**config.mk**
```make
export PLATFORM = asap7
export DESIGN_NAME = piso_serializer_ctrl_flat
export DESIGN_NICKNAME = d
export VERILOG_FILES = /design/src/rtl/piso_serializer_ctrl_pkg.sv /design/src/rtl/piso_serializer_ctrl_if.sv /design/src/rtl/piso_serializer_ctrl_sr.sv /design/src/rtl/piso_serializer_ctrl.sv /design/src/flat_wrapper.sv
export SDC_FILE = /design/constraint.sdc
export NUM_CORES = 1
export LEC_CHECK = 0
export ABC_CLOCK_PERIOD_IN_PS = 320
export BUFFER_PORTS_ARGS = -buffer_cell BUFx3_ASAP7_75t_R
export CAP_MARGIN = 15
export CORE_AREA = 1 1 6.1 6.3
export CORNER = TC
export CTS_BUF_LIST = BUFx4_ASAP7_75t_R BUFx8_ASAP7_75t_R BUFx16f_ASAP7_75t_R
export CTS_CLUSTER_SIZE = 12
export DETAILED_ROUTE_END_ITERATION = 16
export DIE_AREA = 0 0 7.1 7.3
export SLEW_MARGIN = 10
export SYNTH_ARGS = -nofsm -noshare
export SYNTH_HDL_FRONTEND = slang
export SYNTH_SLANG_ARGS = --single-unit
```
**constraint.sdc**
```tcl
# times in ps, capacitances in fF
create_clock -name clk -period 320 [get_ports clk]
set_clock_uncertainty 10 [all_clocks]
set_input_delay 16 -clock clk [delete_from_list [all_inputs] [get_ports clk]]
set_output_delay 16 -clock clk [all_outputs]
set_load 1 [all_outputs]
```
**src/rtl/piso_serializer_ctrl_pkg.sv**
```systemverilog
// Shared types for the PISO serializer controller.
// Holds the FSM state encoding and a counter-width helper.
package piso_ctrl_pkg;

    typedef enum logic [1:0] {
        IDLE  = 2'd0,
        SHIFT = 2'd1,
        GAP   = 2'd2
    } state_e;

    // Bits needed to count 0..n-1, never less than one.
    function automatic int cnt_w(input int n);
        return (n <= 1) ? 1 : $clog2(n);
    endfunction

endpackage

```
**src/rtl/piso_serializer_ctrl_if.sv**
```systemverilog
// Producer and line-side bundle of the PISO serializer controller.
// master: drives in_valid/in_data/en; slave: returns ready, serial bit and flags.
interface piso_serializer_ctrl_if #(
    parameter int WIDTH = 4
);
    logic             in_valid;
    logic             in_ready;
    logic [WIDTH-1:0] in_data;
    logic             en;
    logic             sout;
    logic             sout_valid;
    logic             sout_first;
    logic             sout_last;
    logic             busy;

    modport master (
        output in_valid,
        output in_data,
        output en,
        input  in_ready,
        input  sout,
        input  sout_valid,
        input  sout_first,
        input  sout_last,
        input  busy
    );

    modport slave (
        input  in_valid,
        input  in_data,
        input  en,
        output in_ready,
        output sout,
        output sout_valid,
        output sout_first,
        output sout_last,
        output busy
    );

endinterface

```
**src/rtl/piso_serializer_ctrl_sr.sv**
```systemverilog
// Right-shift register feeding the serial line, zero filled at the MSB.
// Ports: clk, reset (sync), load (wins), ena (shift), data in, q out.
module piso_shift_reg #(
    parameter int WIDTH = 4
) (
    input  logic             clk,
    input  logic             reset,
    input  logic             load,
    input  logic             ena,
    input  logic [WIDTH-1:0] data,
    output logic [WIDTH-1:0] q
);

    logic [WIDTH-1:0] q_q;

    always_ff @(posedge clk) begin
        if (reset) begin
            q_q <= '0;
        end else if (load) begin
            q_q <= data;
        end else if (ena) begin
            q_q <= {1'b0, q_q[WIDTH-1:1]};
        end
    end

    assign q = q_q;

endmodule

```
**src/rtl/piso_serializer_ctrl.sv**
```systemverilog
// Serializes parallel words LSB first through a one-entry holding buffer.
// Ports: clk, reset (sync, active high), bus (slave side), see interface.
module piso_serializer_ctrl
    import piso_ctrl_pkg::*;
#(
    parameter int WIDTH      = 4,
    parameter int GAP_CYCLES = 0
) (
    input  logic                  clk,
    input  logic                  reset,
    piso_serializer_ctrl_if.slave bus
);

    localparam int BW = cnt_w(WIDTH);
    localparam int GW = cnt_w(GAP_CYCLES + 1);
    localparam logic [BW-1:0] BLAST = BW'(WIDTH - 1);
    localparam logic [GW-1:0] GLAST =
        GW'((GAP_CYCLES > 0) ? GAP_CYCLES - 1 : 0);
    localparam bit HAS_GAP = (GAP_CYCLES > 0);

    state_e           state_q, state_d;
    logic [BW-1:0]    bcnt_q, bcnt_d;
    logic [GW-1:0]    gcnt_q, gcnt_d;
    logic             hold_full_q, hold_full_d;
    logic [WIDTH-1:0] hold_data_q, hold_data_d;

    logic             load;
    logic             shift;
    logic             accept;
    logic             in_ready;
    logic [WIDTH-1:0] sr_q;
    logic             unused_sr;

    assign accept    = bus.in_valid & in_ready;
    assign unused_sr = ^sr_q[WIDTH-1:1];

    // State register
    always_ff @(posedge clk) begin
        if (reset) begin
            state_q     <= IDLE;
            bcnt_q      <= '0;
            gcnt_q      <= '0;
            hold_full_q <= 1'b0;
            hold_data_q <= '0;
        end else begin
            state_q     <= state_d;
            bcnt_q      <= bcnt_d;
            gcnt_q      <= gcnt_d;
            hold_full_q <= hold_full_d;
            hold_data_q <= hold_data_d;
        end
    end

    // Holding buffer: a load drains it, an accept refills it.
    // in_ready is low while full, so both never land on one entry.
    always_comb begin
        hold_full_d = hold_full_q;
        hold_data_d = hold_data_q;
        if (load) begin
            hold_full_d = 1'b0;
        end
        if (accept) begin
            hold_full_d = 1'b1;
            hold_data_d = bus.in_data;
        end
    end

    // Next-state logic
    always_comb begin
        state_d = state_q;
        bcnt_d  = bcnt_q;
        gcnt_d  = gcnt_q;
        load    = 1'b0;
        shift   = 1'b0;
        unique case (state_q)
            IDLE: begin
                if (hold_full_q) begin
                    load    = 1'b1;
                    bcnt_d  = '0;
                    state_d = SHIFT;
                end
            end
            SHIFT: begin
                if (bus.en) begin
                    shift = 1'b1;
                    if (bcnt_q == BLAST) begin
                        bcnt_d = '0;
                        if (HAS_GAP) begin
                            gcnt_d  = '0;
                            state_d = GAP;
                        end else if (hold_full_q) begin
                            // Next word follows with no bubble;
                            // the load overrides the final shift.
                            load = 1'b1;
                        end else begin
                            state_d = IDLE;
                        end
                    end else begin
                        bcnt_d = bcnt_q + 1'b1;
                    end
                end
            end
            GAP: begin
                if (bus.en) begin
                    if (gcnt_q == GLAST) begin
                        gcnt_d = '0;
                        if (hold_full_q) begin
                            load    = 1'b1;
                            bcnt_d  = '0;
                            state_d = SHIFT;
                        end else begin
                            state_d = IDLE;
                        end
                    end else begin
                        gcnt_d = gcnt_q + 1'b1;
                    end
                end
            end
            default: begin
                state_d = IDLE;
            end
        endcase
    end

    // Outputs
    always_comb begin
        in_ready       = ~hold_full_q & ~reset;
        bus.in_ready   = in_ready;
        bus.sout       = sr_q[0];
        bus.sout_valid = (state_q == SHIFT) & bus.en;
        bus.sout_first = (state_q == SHIFT) & bus.en
                       & (bcnt_q == '0);
        bus.sout_last  = (state_q == SHIFT) & bus.en
                       & (bcnt_q == BLAST);
        bus.busy       = (state_q != IDLE) | hold_full_q;
    end

    piso_shift_reg #(
        .WIDTH(WIDTH)
    ) sr (
        .clk  (clk),
        .reset(reset),
        .load (load),
        .ena  (shift),
        .data (hold_data_q),
        .q    (sr_q)
    );

endmodule

```
**src/flat_wrapper.sv**
```systemverilog
// flat-port wrapper written by rule: the top's interface ports become plain ports
module piso_serializer_ctrl_flat import piso_ctrl_pkg::*;
#(
    parameter int WIDTH      = 4,
    parameter int GAP_CYCLES = 0
)
  (clk, reset, bus_in_valid, bus_in_data, bus_en, bus_in_ready, bus_sout, bus_sout_valid, bus_sout_first, bus_sout_last, bus_busy);
  piso_serializer_ctrl_if #(.WIDTH(WIDTH)) bus_i ();
  input  logic clk;
  input  logic reset;
  input wire logic [$bits(bus_i.in_valid)-1:0] bus_in_valid;
  input wire logic [$bits(bus_i.in_data)-1:0] bus_in_data;
  input wire logic [$bits(bus_i.en)-1:0] bus_en;
  output wire logic [$bits(bus_i.in_ready)-1:0] bus_in_ready;
  output wire logic [$bits(bus_i.sout)-1:0] bus_sout;
  output wire logic [$bits(bus_i.sout_valid)-1:0] bus_sout_valid;
  output wire logic [$bits(bus_i.sout_first)-1:0] bus_sout_first;
  output wire logic [$bits(bus_i.sout_last)-1:0] bus_sout_last;
  output wire logic [$bits(bus_i.busy)-1:0] bus_busy;
  assign bus_i.in_valid = bus_in_valid;
  assign bus_i.in_data = bus_in_data;
  assign bus_i.en = bus_en;
  assign bus_in_ready = bus_i.in_ready;
  assign bus_sout = bus_i.sout;
  assign bus_sout_valid = bus_i.sout_valid;
  assign bus_sout_first = bus_i.sout_first;
  assign bus_sout_last = bus_i.sout_last;
  assign bus_busy = bus_i.busy;
  piso_serializer_ctrl #(.WIDTH(WIDTH), .GAP_CYCLES(GAP_CYCLES)) u_core (.clk(clk), .reset(reset), .bus(bus_i));
endmodule
```
**asap7_excerpts/config.mk**
```make
# From asap7/config.mk (excerpt)
# A value set with ?= is a default, which the design's own settings replace.
export DONT_USE_CELLS          = *x1p*_ASAP7* *xp*_ASAP7*
export DONT_USE_CELLS          += SDF* ICG*
export IO_PLACER_H             ?= M4
export IO_PLACER_V             ?= M5
export MIN_ROUTING_LAYER       ?= M2
export MIN_CLK_ROUTING_LAYER   ?= M4
export MAX_ROUTING_LAYER       ?= M7
```
**asap7_excerpts/tech.lef**
```lef
# From asap7/lef/asap7_tech_1x_201209.lef (excerpt)
LAYER M1
  TYPE ROUTING ;
  DIRECTION VERTICAL ;
  PITCH 0.036 ;
  WIDTH 0.018 ;
END M1
LAYER M2
  TYPE ROUTING ;
  DIRECTION HORIZONTAL ;
  WIDTH 0.018 ;
  PITCH 0.045 0.036 ;
END M2
LAYER M3
  TYPE ROUTING ;
  DIRECTION VERTICAL ;
  PITCH 0.036 ;
  WIDTH 0.018 ;
END M3
LAYER M4
  TYPE ROUTING ;
  DIRECTION HORIZONTAL ;
  PITCH 0.048 ;
  WIDTH 0.024 ;
END M4
LAYER M5
  TYPE ROUTING ;
  DIRECTION VERTICAL ;
  PITCH 0.048 ;
  WIDTH 0.024 ;
END M5
LAYER M6
  TYPE ROUTING ;
  DIRECTION HORIZONTAL ;
  PITCH 0.064 ;
  WIDTH 0.032 ;
END M6
LAYER M7
  TYPE ROUTING ;
  DIRECTION VERTICAL ;
  PITCH 0.064 ;
  WIDTH 0.032 ;
  TYPE ROUTING ;
  DIRECTION VERTICAL ;
END M7
# From asap7/lef/asap7sc7p5t_28_R_1x_220121a.lef (excerpt)
SITE asap7sc7p5t
  CLASS CORE ;
  SIZE 0.054 BY 0.270 ;
END asap7sc7p5t
```
**asap7_excerpts/setRC.tcl**
```tcl
# From asap7/setRC.tcl (excerpt)
# kohm/um and fF/um, for estimates until the routed wires are extracted.
set_layer_rc -layer M2 -resistance 4.62311E-02 -capacitance 1.84542E-01
set_layer_rc -layer M3 -resistance 3.63251E-02 -capacitance 1.53955E-01
set_layer_rc -layer M4 -resistance 2.03083E-02 -capacitance 1.89434E-01
set_layer_rc -layer M5 -resistance 1.93005E-02 -capacitance 1.71593E-01
set_layer_rc -layer M6 -resistance 1.18619E-02 -capacitance 1.76146E-01
set_layer_rc -layer M7 -resistance 1.25311E-02 -capacitance 1.47030E-01
set_wire_rc -signal -resistance 3.23151E-02 -capacitance 1.73323E-01
set_wire_rc -clock -resistance 5.13971E-02 -capacitance 1.44549E-01
```
**asap7_excerpts/cells.lib**
```liberty
/* Parts of the Liberty data used for synthesis and timing (excerpt, values as in the source).
   Cells: for some kinds of gate, the type with the most instances after synthesis of the first run.
   Some cells of the worst setup path after synthesis of the first run are included. Delay tables
   are given for some arcs of that path, cut to the rows and columns near its slews and loads.
   Further tables are examples, with their first few index points only. All files have the units and
   conditions of the first. Everything else is left out. */
/* asap7/lib/NLDM/asap7sc7p5t_AO_RVT_TT_nldm_211120.lib.gz */
library (asap7sc7p5t_AO_RVT_TT_nldm_211120) {
  delay_model : table_lookup;
  capacitive_load_unit (1,ff);
  leakage_power_unit : "1pW";
  time_unit : "1ps";
  voltage_unit : "1V";
  nom_temperature : 25;
  nom_voltage : 0.7;
  operating_conditions (PVT_0P7V_25C) {
    process : 1;
    temperature : 25;
    voltage : 0.7;
  }
  lu_table_template (delay_template_7x7_x1) {
    variable_1 : input_net_transition;
    variable_2 : total_output_net_capacitance;
  }
  cell (AO21x2_ASAP7_75t_R) {
    area : 0.10206;
    pin (Y) {
      direction : output;
      function : "(A1 * A2) + (B)";
      timing () {
        related_pin : "A2";
        timing_sense : positive_unate;
        timing_type : combinational;
        cell_fall (delay_template_7x7_x1) {
          index_1 ("10, 20");
          index_2 ("1.44, 2.88, 5.76");
          values ( \
            "24.9563, 28.4278, 34.1788", \
            "28.0026, 31.4617, 37.1796" \
          );
        }
      }
    }
    pin (A1) {
      direction : input;
      capacitance : 0.556339;
      rise_capacitance : 0.556339;
      fall_capacitance : 0.548766;
    }
    pin (A2) {
      direction : input;
      capacitance : 0.5718;
      rise_capacitance : 0.5718;
      fall_capacitance : 0.571398;
    }
    pin (B) {
      direction : input;
      capacitance : 0.572446;
      rise_capacitance : 0.565206;
      fall_capacitance : 0.572446;
    }
  }
}
/* asap7/lib/NLDM/asap7sc7p5t_SEQ_RVT_TT_nldm_220123.lib */
library (asap7sc7p5t_SEQ_RVT_TT_nldm_220123) {
  lu_table_template (delay_template_7x7) {
    variable_1 : input_net_transition;
    variable_2 : total_output_net_capacitance;
  }
  power_lut_template (passive_power_template_7x1) {
    variable_1 : input_transition_time;
  }
  cell (DFFHQNx1_ASAP7_75t_R) {
    area : 0.2916;
    leakage_power () {
      value : 229.737;
    }
    pin (QN) {
      direction : output;
      function : "IQN";
      timing () {
        related_pin : "CLK";
        timing_sense : non_unate;
        timing_type : rising_edge;
        cell_rise (delay_template_7x7) {
          index_1 ("5, 10, 20");
          index_2 ("2.88, 5.76");
          values ( \
            "59.6949, 73.0025", \
            "61.4278, 74.7336", \
            "64.6866, 77.9935" \
          );
        }
      }
    }
    pin (CLK) {
      direction : input;
      capacitance : 0.474736;
      rise_capacitance : 0.474467;
      fall_capacitance : 0.474736;
      internal_power () {
        when : "(!D * !QN)";
        fall_power (passive_power_template_7x1) {
          index_1 ("5, 10, 20");
          values ( \
            "0.573837, 0.570405, 0.564506" \
          );
        }
      }
    }
    pin (D) {
      direction : input;
      capacitance : 0.558822;
      rise_capacitance : 0.558822;
      fall_capacitance : 0.555706;
    }
    ff (IQN,IQNN) {
      clocked_on : "CLK";
      next_state : "!D";
    }
  }
}
/* asap7/lib/NLDM/asap7sc7p5t_SIMPLE_RVT_TT_nldm_211120.lib.gz */
library (asap7sc7p5t_SIMPLE_RVT_TT_nldm_211120) {
  lu_table_template (delay_template_7x7_x1) {
    variable_1 : input_net_transition;
    variable_2 : total_output_net_capacitance;
  }
  power_lut_template (power_template_7x7_x1) {
    variable_1 : input_transition_time;
    variable_2 : total_output_net_capacitance;
  }
  cell (AND2x4_ASAP7_75t_R) {
    area : 0.1458;
    pin (Y) {
      direction : output;
      function : "(A * B)";
      timing () {
        related_pin : "B";
        timing_sense : positive_unate;
        timing_type : combinational;
        cell_fall (delay_template_7x7_x1) {
          index_1 ("10, 20, 40");
          index_2 ("2.88, 5.76");
          values ( \
            "19.9531, 23.0185", \
            "23.5853, 26.6441", \
            "29.9107, 33.0329" \
          );
        }
      }
    }
    pin (A) {
      direction : input;
      capacitance : 1.02282;
      rise_capacitance : 1.02282;
      fall_capacitance : 1.00014;
    }
    pin (B) {
      direction : input;
      capacitance : 0.986417;
      rise_capacitance : 0.98545;
      fall_capacitance : 0.986417;
    }
  }
  cell (NAND2x1_ASAP7_75t_R) {
    area : 0.08748;
    leakage_power () {
      value : 91.2355;
    }
    pin (Y) {
      direction : output;
      function : "(!A) + (!B)";
      internal_power () {
        related_pin : "B";
        rise_power (power_template_7x7_x1) {
          index_1 ("5, 10");
          index_2 ("0.72, 1.44");
          values ( \
            "0.193895, 0.201608", \
            "0.186267, 0.19231" \
          );
        }
      }
    }
    pin (A) {
      direction : input;
      capacitance : 0.990183;
      rise_capacitance : 0.990183;
      fall_capacitance : 0.953971;
    }
    pin (B) {
      direction : input;
      capacitance : 0.990331;
      rise_capacitance : 0.988843;
      fall_capacitance : 0.990331;
    }
  }
  cell (NAND3x2_ASAP7_75t_R) {
    area : 0.2916;
    pin (Y) {
      direction : output;
      function : "(!A) + (!B) + (!C)";
      timing () {
        related_pin : "A";
        timing_sense : negative_unate;
        timing_type : combinational;
        cell_rise (delay_template_7x7_x1) {
          index_1 ("20, 40");
          index_2 ("1.44, 2.88");
          values ( \
            "15.0663, 18.3944", \
            "19.9792, 24.3837" \
          );
        }
      }
    }
    pin (A) {
      direction : input;
      capacitance : 2.64384;
      rise_capacitance : 2.63564;
      fall_capacitance : 2.64384;
    }
    pin (B) {
      direction : input;
      capacitance : 2.58437;
      rise_capacitance : 2.58437;
      fall_capacitance : 2.48256;
    }
    pin (C) {
      direction : input;
      capacitance : 2.38467;
      rise_capacitance : 2.38467;
      fall_capacitance : 2.26772;
    }
  }
  cell (NOR2x2_ASAP7_75t_R) {
    area : 0.1458;
    pin (Y) {
      direction : output;
      function : "(!A * !B)";
      timing () {
        related_pin : "A";
        timing_sense : negative_unate;
        timing_type : combinational;
        cell_fall (delay_template_7x7_x1) {
          index_1 ("40, 80");
          index_2 ("1.44, 2.88");
          values ( \
            "18.053, 21.9103", \
            "24.284, 29.2631" \
          );
        }
      }
    }
    pin (A) {
      direction : input;
      capacitance : 1.93079;
      rise_capacitance : 1.86264;
      fall_capacitance : 1.93079;
    }
    pin (B) {
      direction : input;
      capacitance : 2.05083;
      rise_capacitance : 2.05083;
      fall_capacitance : 2.04352;
    }
  }
  cell (OR4x1_ASAP7_75t_R) {
    area : 0.10206;
    leakage_power () {
      value : 88.8269;
    }
    pin (Y) {
      direction : output;
      function : "(A) + (B) + (C) + (D)";
      timing () {
        related_pin : "D";
        timing_sense : positive_unate;
        timing_type : combinational;
        cell_fall (delay_template_7x7_x1) {
          index_1 ("5, 10");
          index_2 ("1.44, 2.88, 5.76");
          values ( \
            "40.7448, 47.3437, 58.3922", \
            "41.7428, 48.3407, 59.393" \
          );
        }
      }
    }
    pin (A) {
      direction : input;
      capacitance : 0.596175;
      rise_capacitance : 0.596175;
      fall_capacitance : 0.592498;
    }
    pin (B) {
      direction : input;
      capacitance : 0.551855;
      rise_capacitance : 0.541074;
      fall_capacitance : 0.551855;
    }
    pin (C) {
      direction : input;
      capacitance : 0.547777;
      rise_capacitance : 0.537029;
      fall_capacitance : 0.547777;
    }
    pin (D) {
      direction : input;
      capacitance : 0.567232;
      rise_capacitance : 0.554792;
      fall_capacitance : 0.567232;
    }
  }
}
```
# [Word-level counts from Yosys, hierarchy flattened]
# Cells that the tools add are included.
# W data, S select, Z words.
[totals] out_inout_bits=6 input_bits=8 regBits=14 elab_cells=61
[op_classes] reduce_logical=9 bitwise=8 eq_ne=9 addsub=2 muxes=27
[op_table] op="$mux W2" count=11
[op_table] op="$pmux W2 S3" count=2
[op_table] op="$mux W1" count=11
[op_table] op="$mux W4" count=2
[op_table] op="$ne A2 B2 Y1 const B" count=4
[op_table] op="$reduce_and A6 Y1" count=1
[op_table] op="$reduce_bool A2 Y1" count=3
[op_table] op="$and A1 B1 Y1" count=5
[op_table] op="$eq A2 B2 Y1 const B" count=2
[op_table] op="$logic_not A2 Y1" count=2
[op_table] op="$ne A2 B1 Y1 const B" count=2
[op_table] op="$reduce_and A4 Y1" count=1
[op_table] op="$pmux W1 S3" count=1
[op_table] op="$reduce_bool A3 Y1" count=1
[op_table] op="$add A2 B1 Y2 const B" count=1
[op_table] op="$eq A2 B1 Y1 const B" count=1
[op_table] op="$not A1 Y1" count=2
[op_table] op="$reduce_and A2 Y1" count=1
[op_table] op="$add A1 B1 Y1 const B" count=1
[op_table] op="$or A1 B1 Y1" count=1

# [Longest topological paths before layout]
# Gate-level depths: netlist of the first run.
[logic_depth] word_depth=6 mapped_depth=5 depth_no_buf=5

# [By module]
# From an unflattened synthesis of the first run, not the netlist that was laid out.
[unflattened] cells_unflattened=72 area_unflattened_um2=8.938
[modules_own_cells] mod="piso_serializer_ctrl" instances=1 cells_each=45 seq_area_each_um2=2.333 area_each_um2=5.890
[modules_own_cells] mod="piso_shift_reg" instances=1 cells_each=27 seq_area_each_um2=1.166 area_each_um2=3.047

# [Least setup slack after synthesis of the first run]
# Ideal clock, no wire load.
[synth_path] path_type="reg2reg" from="register u_core.bcnt_q[0]" to="register u_core.sr.q_q[0], in the netlist u_core.sr.q[0]" stages_incl_launch_ff=6 t_required_ps=288.7 period_less_slack_ps=231.6 path_slack_ps=88.4 t_arrival_ps=200.3 setup_ps=21.3 n_path_buf=0 cell_sequence="DFFHQNx1 > NOR2x2 > AO21x2 > AND2x4 > OR4x1 > NAND3x2"
[synth_between] elab_chain_len=5 elab_cells_between_ends=6 cone_classes="eq/ne: 1; mux: 4; reduce/logical: 1"
[synth_lines] item="start: declaration" line="piso_serializer_ctrl.sv:22" source="logic [BW-1:0] bcnt_q, bcnt_d;"
[synth_lines] item="start signal: assignment" line="piso_serializer_ctrl.sv:47" source="bcnt_q <= bcnt_d;"
[synth_lines] item="$eq A2 B2 Y1 *" line="piso_serializer_ctrl.sv:86" source="if (bcnt_q == BLAST) begin"
[synth_lines] item="$mux W1 *" line="piso_serializer_ctrl.sv:86"
[synth_lines] item="$mux W1 *" line="piso_serializer_ctrl.sv:84" source="if (bus.en) begin"
[synth_lines] item="$pmux W1 S3 *" line="piso_serializer_ctrl.sv:75" source="unique case (state_q)"
[synth_lines] item="$mux W4 / $reduce_bool A2 Y1 (equally long branches)"
[synth_lines] item="end signal: assignment" line="piso_serializer_ctrl_sr.sv:20" source="q_q <= data;"
[synth_lines] item="end signal: assignment" line="piso_serializer_ctrl_sr.sv:22" source="q_q <= {1'b0, q_q[WIDTH-1:1]};"
[synth_lines] item="end: declaration" line="piso_serializer_ctrl_sr.sv:14" source="logic [WIDTH-1:0] q_q;"
# Every way passes the cells marked *; elsewhere a longest branch is shown, timed or not.
# A chain may end at the register's enable or synchronous reset.

# [Worst setup path after layout of the first run]
[layout_path] from="register u_core.bcnt_q[0]" to="register u_core.sr.q_q[2], in the netlist u_core.sr.q[2]"
# Same word-level chain as after synthesis.

# [Use of the excerpt's cells after synthesis of the first run]
[synth_cell_usage] cell="DFFHQNx1" count=12 total_area_um2=3.499
[synth_cell_usage] cell="NAND2x1" count=8 total_area_um2=0.700
[synth_cell_usage] cell="OR4x1" count=6 total_area_um2=0.612
[synth_cell_usage] cell="NAND3x2" count=3 total_area_um2=0.875
[synth_cell_usage] cell="AND2x4" count=2 total_area_um2=0.292
[synth_cell_usage] cell="AO21x2" count=2 total_area_um2=0.204
[synth_cell_usage] cell="NOR2x2" count=1 total_area_um2=0.146
[synth_cell_usage] cell="other types (12)" count=27 total_area_um2=2.566
[synth_cell_usage] cell="total" count=61 total_area_um2=8.894

# [Cell delays on the worst setup path before layout of the first run]
# Ideal clock, no wire load.
[synth_path_start] path_type="reg2reg" launch_clk_at_ps=0.0
[synth_path_arcs] cell="DFFHQNx1" pins="CLK->QN" edges="rise->rise" input_slew_ps=0.0 fanout=5 load_cap_fF=4.61 arc_delay_ps=66.0 t_out_ps=66.0
[synth_path_arcs] cell="NOR2x2" pins="A->Y" edges="rise->fall" input_slew_ps=51.3 fanout=2 load_cap_fF=1.11 arc_delay_ps=18.9 t_out_ps=84.8
[synth_path_arcs] cell="AO21x2" pins="A2->Y" edges="fall->fall" input_slew_ps=18.3 fanout=4 load_cap_fF=3.52 arc_delay_ps=32.2 t_out_ps=117.0
[synth_path_arcs] cell="AND2x4" pins="B->Y" edges="fall->fall" input_slew_ps=18.7 fanout=3 load_cap_fF=1.70 arc_delay_ps=21.9 t_out_ps=138.9
[synth_path_arcs] cell="OR4x1" pins="D->Y" edges="fall->fall" input_slew_ps=7.9 fanout=1 load_cap_fF=2.64 arc_delay_ps=46.8 t_out_ps=185.8
[synth_path_arcs] cell="NAND3x2" pins="A->Y" edges="fall->rise" input_slew_ps=27.2 fanout=1 load_cap_fF=0.56 arc_delay_ps=14.6 t_out_ps=200.3
[synth_capture] t_arrival_ps=200.3 t_required_ps=288.7 path_slack_ps=88.4

==> impl_metrics.yaml, run 1 <==
run_status:
  run_status: "complete, no violations"
timing:
  setup_viol: 0
  post-route-min-period_ps: 234.6
  timing.max_slew.rel_slack_pct: 70.53
  tns_ps: 0
  max_slew.worst_pin.slew_ps: 94.31
  grt_setup_unrepaired: "false"
  timing_max_transition_violations_final: 0
  finalCritPeriodShare_pct: 73.32
  whs_ps: 4.914
  max_freq_ghz: 4.262
  hold_viol_final: 0
power_and_ir_drop:
  ir_drop_mv: 3.284
  p_int_uw: 74.14
  fin_total_pwr_uw: 99.62
  swShare_pct: 25.57
  total_switching_power_uw: 25.47
  pwr-share-clk_pct: 30.9
  p_comb_share_pct: 18.5
  seqPwrFrac_pct: 50.6
  power.density_cell_area_mw_per_mm2: 8394
  static-leakage-power_uw: 0.01025
die:
  floorplan.io_pins: 14
  starting_density_pct: 34.52
  die_h_um: 7.300
  core-area_um2: 25.76
  floorplan.rows: 19
  die_area_um2: 51.83
  dieWidth_um: 7.100
yosys:
  sequential_area_share_after_synthesis_pct: 39.34
  post_synth_instance_area_um2: 8.894
  avgSynthCellArea_um2: 0.1458
  synth-warning-count: 1
  synthArstFlopShare_pct: 0
  yosys.cell_types.count: 19
  synth_common_cells: "DFFHQNx1_ASAP7_75t_R, NAND2x1_ASAP7_75t_R, OR4x1_ASAP7_75t_R, OA211x2_ASAP7_75t_R"
  post_synth_inst_count: 61
  synthFlopType: "DFFHQNx1_ASAP7_75t_R"
  ys_top_cells_by_area: "DFFHQNx1_ASAP7_75t_R, NAND3x2_ASAP7_75t_R, NAND2x1_ASAP7_75t_R"
  synth_most_common_cell: "DFFHQNx1_ASAP7_75t_R"
  post_synth_net_total: 69
  synth_top_area_share_pct: 39.34
  synth.largest_area_cell: "DFFHQNx1_ASAP7_75t_R"
  synth_seq_cells: 12
placed_design:
  place.gp.congestion: 0.4583
  portBuffers: 13
  post-place-cells: 111
  detailedPlacementHpwl_um: 108.3
routing:
  wl_um: 149
  avgViaCountPerCell: 5.000
  routed-via-count: 605
  drt-initial-drc-count: 23
  drt-pass1-iter-count: 2
  mean_routed_wirelength_per_cell_um: 1.231
  route.detailed.drc: 0
  ant_nets: 0
critical_path:
  path_type_of_the_worst_setup_path: "reg -> reg"
  critPathRequiredTime_ps: 345
  worst-path-max-fanout: 5
  critical_path.startpoint_type: "flop"
  timing.reg2reg.setup_slack_ps: 85
  endpoint_kind: "flop"
  critPathArrivalTime_ps: 260
final_layout:
  nFillCells: 147
  areaGrowthSynthToFinish_pct: 33.44
  final_layout_size_suffix_gt1_share_pct: 50.60
  fin_cells: 121
  diodes: 0
  multi_input_comb_area_um2: 4.972
  seq_area_um2: 3.499
  final_util_pct: 46.07
  final_net_count: 93
clock_tree:
  cts_tree: "built"
  cts.sink_count: 12
  post_cts_setup_repair_bufs: 0
  worst_setup_hold_path_clk_slew_ps: 16
  cts_root_buffer: "BUFx4_ASAP7_75t_R"
  cts_htree_levels: 1
  worst_skew_pair.late_latency_ps: 48
  cts_buffers: 3
  max-clock-path-buffers: 2
global_route:
  grt_pass1_vias: 641
  grt_max_degree: 12
  grt.overflow.total: 0
  grt_first_pass_wirelength_um: 264
  gr-usage-all-layers_pct: 4.234
flow_run:
  max-cap-violations: 0
hold_path:
  min-delay-path-class: "in -> reg"
area by class of cell:
class,instances,share of cell area [%]
Clock buffer,3,2.580
Inverter,5,2.826
Multi-Input combinational cell,43,41.89
Sequential cell,12,29.48
Tap cell,38,9.337
Timing Repair Buffer,20,13.88
timing repair:
action,in CTS,in global routing
resized for setup,0,0
hold endpoints to repair,10,0
hold buffers,7,0
setup endpoints to repair,0,0
path summary, 6_finish.rpt:
check,from,endpoint,depth (start not counted)
setup / recovery,u_core.bcnt_q[0]$_SDFFE_PP0P_,u_core.sr.q[2]$_SDFFE_PP0P_,5
setup reg to reg,u_core.bcnt_q[0]$_SDFFE_PP0P_,u_core.sr.q[2]$_SDFFE_PP0P_,5
hold / removal,bus_in_data[0],u_core.hold_data_q[0]$_SDFFE_PP0P_,3
hold reg to reg,u_core.sr.q[2]$_SDFFE_PP0P_,u_core.sr.q[1]$_SDFFE_PP0P_,2
routing by layer:
layer  global-route usage (%)  up-vias  routed length (um)
M3                      8.428       22                  71
M7                          0        -                   0
M1                          -      257                   -
M6                          0        0                   0
M2                      8.321      316                  60
M4                      1.706       10                  11
M5                      2.306        0                   5
placed cells by master, fill, tap and decap left out:
| master | instances |
|---|---|
| BUFx3_ASAP7_75t_R | 13 |
| DFFHQNx1_ASAP7_75t_R | 12 |
| NAND2x1_ASAP7_75t_R | 8 |
| BUFx2_ASAP7_75t_R | 7 |
| OR4x1_ASAP7_75t_R | 6 |
| OA211x2_ASAP7_75t_R | 4 |
| INVx1_ASAP7_75t_R | 3 |
| AND3x1_ASAP7_75t_R | 3 |
| AOI21x1_ASAP7_75t_R | 3 |
| OA21x2_ASAP7_75t_R | 3 |
| OR3x1_ASAP7_75t_R | 3 |
| NAND3x2_ASAP7_75t_R | 3 |
| BUFx4_ASAP7_75t_R | 3 |
| AND2x4_ASAP7_75t_R | 2 |
| AND2x2_ASAP7_75t_R | 2 |
| AO21x2_ASAP7_75t_R | 2 |
| NOR2x1_ASAP7_75t_R | 2 |
| INVx2_ASAP7_75t_R | 1 |
| NOR2x2_ASAP7_75t_R | 1 |
| INVx8_ASAP7_75t_R | 1 |
| OAI22x1_ASAP7_75t_R | 1 |
sequential cells by signal, summed over array words and instances, names as in the netlist:
register,cells
u_core.hold_data_q,4
u_core.sr.q,4
u_core.hold_full_q,1
u_core.bcnt_q,2
u_core.state_q,1
critical path, cell delays in order, from the launching register on:
cell	delay, ps
DFFHQNx1_ASAP7_75t_R	73
NOR2x2_ASAP7_75t_R	20
AO21x2_ASAP7_75t_R	33
AND2x4_ASAP7_75t_R	23
OR4x1_ASAP7_75t_R	47
NAND3x2_ASAP7_75t_R	15
per-stage QoR:
stage | setup slack (ps) | area [um2]
global route | 79.51 | 11.87
floorplan | 88.35 | 8.894
detailed placement | 80.22 | 11.05
CTS | 85.41 | 11.87
finish | 85.38 | 11.87
global placement | 82.90 | 11.05
cell families after synthesis:
| logic type | synth area share [%] |
|---|---|
| flip-flops | 39.34 |
| AO/OA/AOI/OAI | 16.56 |
| AND/OR/NAND/NOR | 39.34 |
| buffers and inverters | 4.754 |
power by group through the flow:
stage / registers, uW / logic, uW / clock network, uW
6_report: 50.4 / 18.4 / 30.8
5_1_grt: 50.5 / 19.7 / 32.8
3_3_place_gp: 51.8 / 16.8 / 0
3_5_place_dp: 51.8 / 17.0 / 0
2_1_floorplan: 51.6 / 12.1 / 0
4_1_cts: 50.4 / 18.6 / 31.1
Note: power is estimated with default switching activity, not from simulation.
==> run 2: changes to the inputs <==
--- a/config.mk
+++ b/config.mk
@@ -5,15 +5,16 @@
 export SDC_FILE = /design/constraint.sdc
 export NUM_CORES = 1
 export LEC_CHECK = 0
-export ABC_CLOCK_PERIOD_IN_PS = 320
+export ABC_AREA = 1
+export ABC_CLOCK_PERIOD_IN_PS = 195
 export BUFFER_PORTS_ARGS = -buffer_cell BUFx3_ASAP7_75t_R
 export CAP_MARGIN = 15
-export CORE_AREA = 1 1 6.1 6.3
+export CORE_AREA = 1 1 6.2 6.4
 export CORNER = TC
 export CTS_BUF_LIST = BUFx4_ASAP7_75t_R BUFx8_ASAP7_75t_R BUFx16f_ASAP7_75t_R
 export CTS_CLUSTER_SIZE = 12
 export DETAILED_ROUTE_END_ITERATION = 16
-export DIE_AREA = 0 0 7.1 7.3
+export DIE_AREA = 0 0 7.2 7.4
 export SLEW_MARGIN = 10
 export SYNTH_ARGS = -nofsm -noshare
 export SYNTH_HDL_FRONTEND = slang
==> constraint.sdc (replaced) <==
# times in ps, capacitances in fF
create_clock -name clk -period 195 [get_ports clk]
set_clock_uncertainty 10 [all_clocks]
set_input_delay 9.75 -clock clk [delete_from_list [all_inputs] [get_ports clk]]
set_output_delay 9.75 -clock clk [all_outputs]
set_load 1 [all_outputs]
==> impl_metrics.yaml, run 2 <==
die:
  die_area_um2: 53.28
  die_h_um: 7.400
  core-area_um2: 26.32
  floorplan.io_pins: 14
  floorplan.rows: 19
  dieWidth_um: 7.200
  starting_density_pct: 35.46
hold_path:
  min-delay-path-class: "in -> reg"
  min_from: "reset"
yosys:
  synth_top_area_share_pct: 37.50
  ys_top_cells_by_area: "DFFHQNx1_ASAP7_75t_R, AOI21x1_ASAP7_75t_R, OAI21x1_ASAP7_75t_R"
  yosys.cell_types.count: 17
  post_synth_instance_area_um2: 9.331
  synth_most_common_cell: "AOI21x1_ASAP7_75t_R"
  synth_common_cells: "AOI21x1_ASAP7_75t_R, DFFHQNx1_ASAP7_75t_R, OAI21x1_ASAP7_75t_R, INVx1_ASAP7_75t_R, NAND2x1_ASAP7_75t_R"
  synth-warning-count: 1
  synth_seq_cells: 12
  synthFlopType: "DFFHQNx1_ASAP7_75t_R"
  post_synth_inst_count: 71
  synth.largest_area_cell: "DFFHQNx1_ASAP7_75t_R"
  post_synth_net_total: 79
  avgSynthCellArea_um2: 0.1314
  synthArstFlopShare_pct: 0
  sequential_area_share_after_synthesis_pct: 37.50
clock_tree:
  cts_tree: "built"
  cts_root_buffer: "BUFx4_ASAP7_75t_R"
  worst_setup_hold_path_clk_slew_ps: 18
  worst_skew_pair.late_latency_ps: 49
  cts.sink_count: 12
  cts_buffers: 3
  max-clock-path-buffers: 2
  cts_htree_levels: 1
routing:
  routed-via-count: 708
  drt-pass1-iter-count: 2
  drt-initial-drc-count: 15
  mean_routed_wirelength_per_cell_um: 1.087
  avgViaCountPerCell: 4.720
  route.detailed.drc: 0
  ant_nets: 0
  wl_um: 163
final_layout:
  layout_commonest_cell: "BUFx3_ASAP7_75t_R"
  fin_cells: 150
  areaGrowthSynthToFinish_pct: 53.91
  final_net_count: 121
  most-common-layout-cells: "BUFx3_ASAP7_75t_R, BUFx2_ASAP7_75t_R, AOI21x1_ASAP7_75t_R, DFFHQNx1_ASAP7_75t_R, OAI21x1_ASAP7_75t_R"
  final_layout_size_suffix_gt1_share_pct: 51.79
  diodes: 0
  design_area_final_um2: 14.36
timing:
  timing.max_slew.rel_slack_pct: 80.58
  timing_max_transition_violations_final: 0
  max_freq_ghz: 4.886
  grt_setup_unrepaired: "true"
  finalCritPeriodShare_pct: 105.0
  post-route-min-period_ps: 204.7
  hold_viol_final: 0
  setup_viol: 6
  post_layout_worst_setup_margin_ps: -9.666
  tns_ps: -49.08
  max_slew.worst_pin.slew_ps: 62.15
run_status:
  run_status: "finished, violations left"
  failed_checks: "negative setup slack"
global_route:
  gr-usage-all-layers_pct: 4.367
  grt_max_degree: 10
  grt_pass1_vias: 765
  grt_first_pass_wirelength_um: 290
  grt.overflow.total: 0
critical_path:
  path_type_of_the_worst_setup_path: "reg -> reg"
  endpoint_kind: "flop"
  worstPathCellList: "BUFx3 -> AOI21x1 -> BUFx6f -> OAI21x1 -> AOI21x1"
  cpLargestDelayFamily: "flip-flops"
  critPathArrivalTime_ps: 232
  timing.critical_path.mode_cell: "AOI21x1_ASAP7_75t_R"
  critical_path.max_stage_delay_ps: 67
  critPathRequiredTime_ps: 222
  critical_path.startpoint_type: "flop"
  path_buf_inv: 2
  worst-path-max-fanout: 6
  timing_startpoint_of_the_critical_path: "u_core.state_q[0]$_SDFFE_PP0P_"
  launching_point_of_the_worst_reg2reg_path: "u_core.state_q[0]$_SDFFE_PP0P_"
  crit_path_top_delay_cell: "DFFHQNx2_ASAP7_75t_R"
placed_design:
  dpl-instance-area_um2: 11.65
  portBuffers: 13
  detailedPlacementHpwl_um: 119.9
  place.gp.congestion: 0.4630
  post-place-cells: 124
power_and_ir_drop:
  ir_drop_mv: 5.671
  power.density_cell_area_mw_per_mm2: 14990
  static-leakage-power_uw: 0.01378
flow_run:
  max-cap-violations: 0
-- run 2: final cells by class --
cell class | count | area, um2
Inverter | 12 | 0.6415
Timing Repair Buffer | 39 | 3.485
Fill cell | 162 | 11.96
Multi-Input combinational cell | 45 | 5.132
Tap cell | 38 | 1.108
Clock buffer | 4 | 0.4811
Sequential cell | 12 | 3.514
-- run 2: cell families after synthesis --
group                  count (synthesis)  synth area share [%]
buffers and inverters                 14                 10.00
flip-flops                            12                 37.50
AND/OR/NAND/NOR                       17                 18.44
AO/OA/AOI/OAI                         28                 34.06
-- run 2: worst paths after layout --
| path | endpoint | slack (ps) | cells past startpoint |
|---|---|---|---|
| hold / removal | u_core.hold_data_q[2]$_SDFFE_PP0P_ | 0.2 | 5 |
| hold reg to reg | u_core.hold_data_q[2]$_SDFFE_PP0P_ | 43 | 1 |
| setup / recovery | u_core.sr.q[1]$_SDFFE_PP0P_ | -10 | 5 |
| setup reg to reg | u_core.sr.q[1]$_SDFFE_PP0P_ | -10 | 5 |
-- run 2: worst reg2reg max path, stage by stage, from the launching register on --
cell and delay, ps:
DFFHQNx2_ASAP7_75t_R 67, BUFx3_ASAP7_75t_R 29, AOI21x1_ASAP7_75t_R 35, BUFx6f_ASAP7_75t_R 28, OAI21x1_ASAP7_75t_R 11, AOI21x1_ASAP7_75t_R 13
-- run 2: report_power, final --
group	internal, uW	switching, uW	leakage, uW
clock network	44.7	26.3	0.000597
registers	81.3	3.36	0.00274
logic	30.1	29.5	0.0104
total	156	59.1	0.0138
-- run 2: layer usage --
layer	routed length, um	share of wire [%]	global-route usage, %	vias up
M7	0	0	0	-
M6	0	0	0	0
M5	7	4.3	1.676	0
M4	13	8.0	2.155	10
M3	86	53	10.31	23
M2	56	34	7.045	364
M1	-	-	-	311
-- run 2: what timing repair did --
action,4_1_cts,5_1_grt
setup buffers,7,0
hold endpoints to repair,12,0
pin swaps,4,0
setup endpoints to repair,6,7
hold buffers,15,0
resized for setup,8,0
-- run 2: stage by stage --
step	worst slack (ps)	hold slack (ps)	total power [uW]	utilization (%)
floorplan	4.728	5.818	121.2	-
global placement	1.302	22.57	132.5	44.27
detailed placement	0.3405	22.93	133.0	44.27
CTS	-9.389	0.2041	215.8	54.57
global route	-15.28	2.562	221.5	54.57
finish	-9.666	0.1788	215.3	54.57
==> run 3: changes to the inputs <==
==> constraint.sdc (replaced) <==
# times in ps, capacitances in fF
create_clock -name clk -period 195 [get_ports clk]
set_clock_uncertainty 10 [all_clocks]
set_input_delay 0 -clock clk [delete_from_list [all_inputs] [get_ports clk]]
set_output_delay 0 -clock clk [all_outputs]
set_load 1 [all_outputs]
==> impl_metrics.yaml, run 3 (same netlist as run 2, synthesis figures left out) <==
hold_path:
  min-delay-path-class: "in -> reg"
flow_run:
  max-cap-violations: 0
power_and_ir_drop:
  p_comb_share_pct: 25.8
  fin_total_pwr_uw: 210.2
  seqPwrFrac_pct: 40.6
  ir_drop_mv: 5.377
  swShare_pct: 27.37
  total_switching_power_uw: 57.53
  p_int_uw: 152.7
  power.density_cell_area_mw_per_mm2: 15110
  pwr-share-clk_pct: 33.6
  static-leakage-power_uw: 0.01275
placed_design:
  dpl-instance-area_um2: 11.65
  pre_cts_slack_ps: 0.3405
  portBuffers: 13
  place.gp.congestion: 0.4630
  detailedPlacementHpwl_um: 119.9
clock_tree:
  max-clock-path-buffers: 2
  cts_buffers: 3
  cts_root_buffer: "BUFx4_ASAP7_75t_R"
  worst_skew_pair.late_latency_ps: 49
  cts.sink_count: 12
  cts_tree: "built"
  worst_setup_hold_path_clk_slew_ps: 17
  cts_htree_levels: 1
final_layout:
  areaGrowthSynthToFinish_pct: 49.07
  most-common-layout-cells: "BUFx2_ASAP7_75t_R, BUFx3_ASAP7_75t_R, AOI21x1_ASAP7_75t_R, DFFHQNx1_ASAP7_75t_R, OAI21x1_ASAP7_75t_R"
  diodes: 0
  final_layout_size_suffix_gt1_share_pct: 49.54
  final_util_pct: 52.85
  design_area_final_um2: 13.91
  final_net_count: 118
  layout_commonest_cell: "BUFx2_ASAP7_75t_R"
critical_path:
  critical_path.startpoint_type: "flop"
  crit_path_top_delay_cell: "DFFHQNx2_ASAP7_75t_R"
  critPathArrivalTime_ps: 192
  endpoint_kind: "output pin"
  critPathRequiredTime_ps: 185
  worst-path-max-fanout: 4
  timing.critical_path.mode_cell: "BUFx6f_ASAP7_75t_R"
  path_type_of_the_worst_setup_path: "reg -> out"
  critical_path.max_stage_delay_ps: 73
  worstPathCellList: "NOR2x2 -> BUFx6f -> AND2x4 -> BUFx6f"
global_route:
  grt_first_pass_wirelength_um: 293
  grt_pass1_vias: 750
  gr-usage-all-layers_pct: 4.353
  grt_max_degree: 10
  grt.overflow.total: 0
routing:
  drt-initial-drc-count: 4
  routed-wl-m4_um: 11
  highest_layer: "M5"
  wire_length_on_m2_um: 55
  avgViaCountPerCell: 4.762
  m3_length_um: 83
  ant_nets: 0
  route.detailed.drc: 0
  wl_um: 157
  drt-pass1-iter-count: 2
  routed-via-count: 700
  mean_routed_wirelength_per_cell_um: 1.068
timing:
  post_layout_worst_setup_margin_ps: -6.747
  tns_ps: -20.64
  finalCritPeriodShare_pct: 103.5
  max_freq_ghz: 4.957
  max_slew.worst_pin.slew_ps: 74.32
  timing_max_transition_violations_final: 0
  post-route-min-period_ps: 201.7
  setup_viol: 5
  timing.max_slew.rel_slack_pct: 76.78
  grt_setup_unrepaired: "true"
  hold_viol_final: 0
die:
  die_h_um: 7.400
  floorplan.io_pins: 14
  core-area_um2: 26.32
  floorplan.rows: 19
  starting_density_pct: 35.46
  die_area_um2: 53.28
  dieWidth_um: 7.200
run_status:
  run_status: "finished, violations left"
  failed_checks: "negative setup slack"
## run 3: cell count changes in the layout (fill, tap and decap cells not counted), sizes merged
cell	before	now
BUF	43	40
## run 3: worst paths after layout
path | from | endpoint | slack [ps] | cells after the start
worst max-delay path | u_core.state_q[0]$_SDFFE_PP0P_ | bus_sout_last | -7 | 4
worst max register to register | u_core.bcnt_q[1]$_SDFFE_PP0P_ | u_core.sr.q[1]$_SDFFE_PP0P_ | -3 | 5
worst min-delay path | bus_en | u_core.bcnt_q[1]$_SDFFE_PP0P_ | 2 | 5
worst min register to register | u_core.hold_data_q[0]$_SDFFE_PP0P_ | u_core.hold_data_q[0]$_SDFFE_PP0P_ | 44 | 1
## run 3: repair_timing
| action | 4_1_cts | 5_1_grt |
|---|---|---|
| hold buffers | 17 | 0 |
| cloned | 0 | 0 |
| setup endpoints to repair | 5 | 9 |
| gates resized for setup | 5 | 2 |
| endpoints found under the hold margin | 12 | 0 |
| setup buffers | 2 | 0 |
| pin swaps | 3 | 5 |
## run 3: worst max-delay path, delay by kind of cell, from the launching register on
| family | cells | cell delay (ps) |
|---|---|---|
| flops | 1 | 73 |
| buf+inv | 2 | 34 |
| simple gates | 2 | 36 |
## run 3: cell type report
cell class | count | area, um2
fill | 165 | 12.41
multi-input combinational | 45 | 5.016
sequential | 12 | 3.514
timing repair buffer | 36 | 3.135
tap | 38 | 1.108
inverter | 12 | 0.6561
clock buffer | 4 | 0.4811
## run 3: power by group through the flow
stage               Sequential [uW]  Clock, uW  Combinational (uW)
finish                         85.4       70.5                54.3
global route                   85.6       74.2                57.1
CTS                            85.3       71.3                54.0
detailed placement             88.2          0                44.8
global placement               88.1          0                44.4
floorplan                      87.6          0                33.6
## run 3: stage by stage
step	instances	hold WS (ps)
floorplan	71	-3.932
global placement	124	12.82
detailed placement	124	13.18
CTS	147	2.249
global route	147	2.920
finish	147	1.763
## run 3: per-layer routing
layer	vias up	global-route usage, %
M7	-	0
M6	0	0
M5	0	1.760
M4	10	2.155
M3	20	9.750
M2	365	7.549
M1	305	-
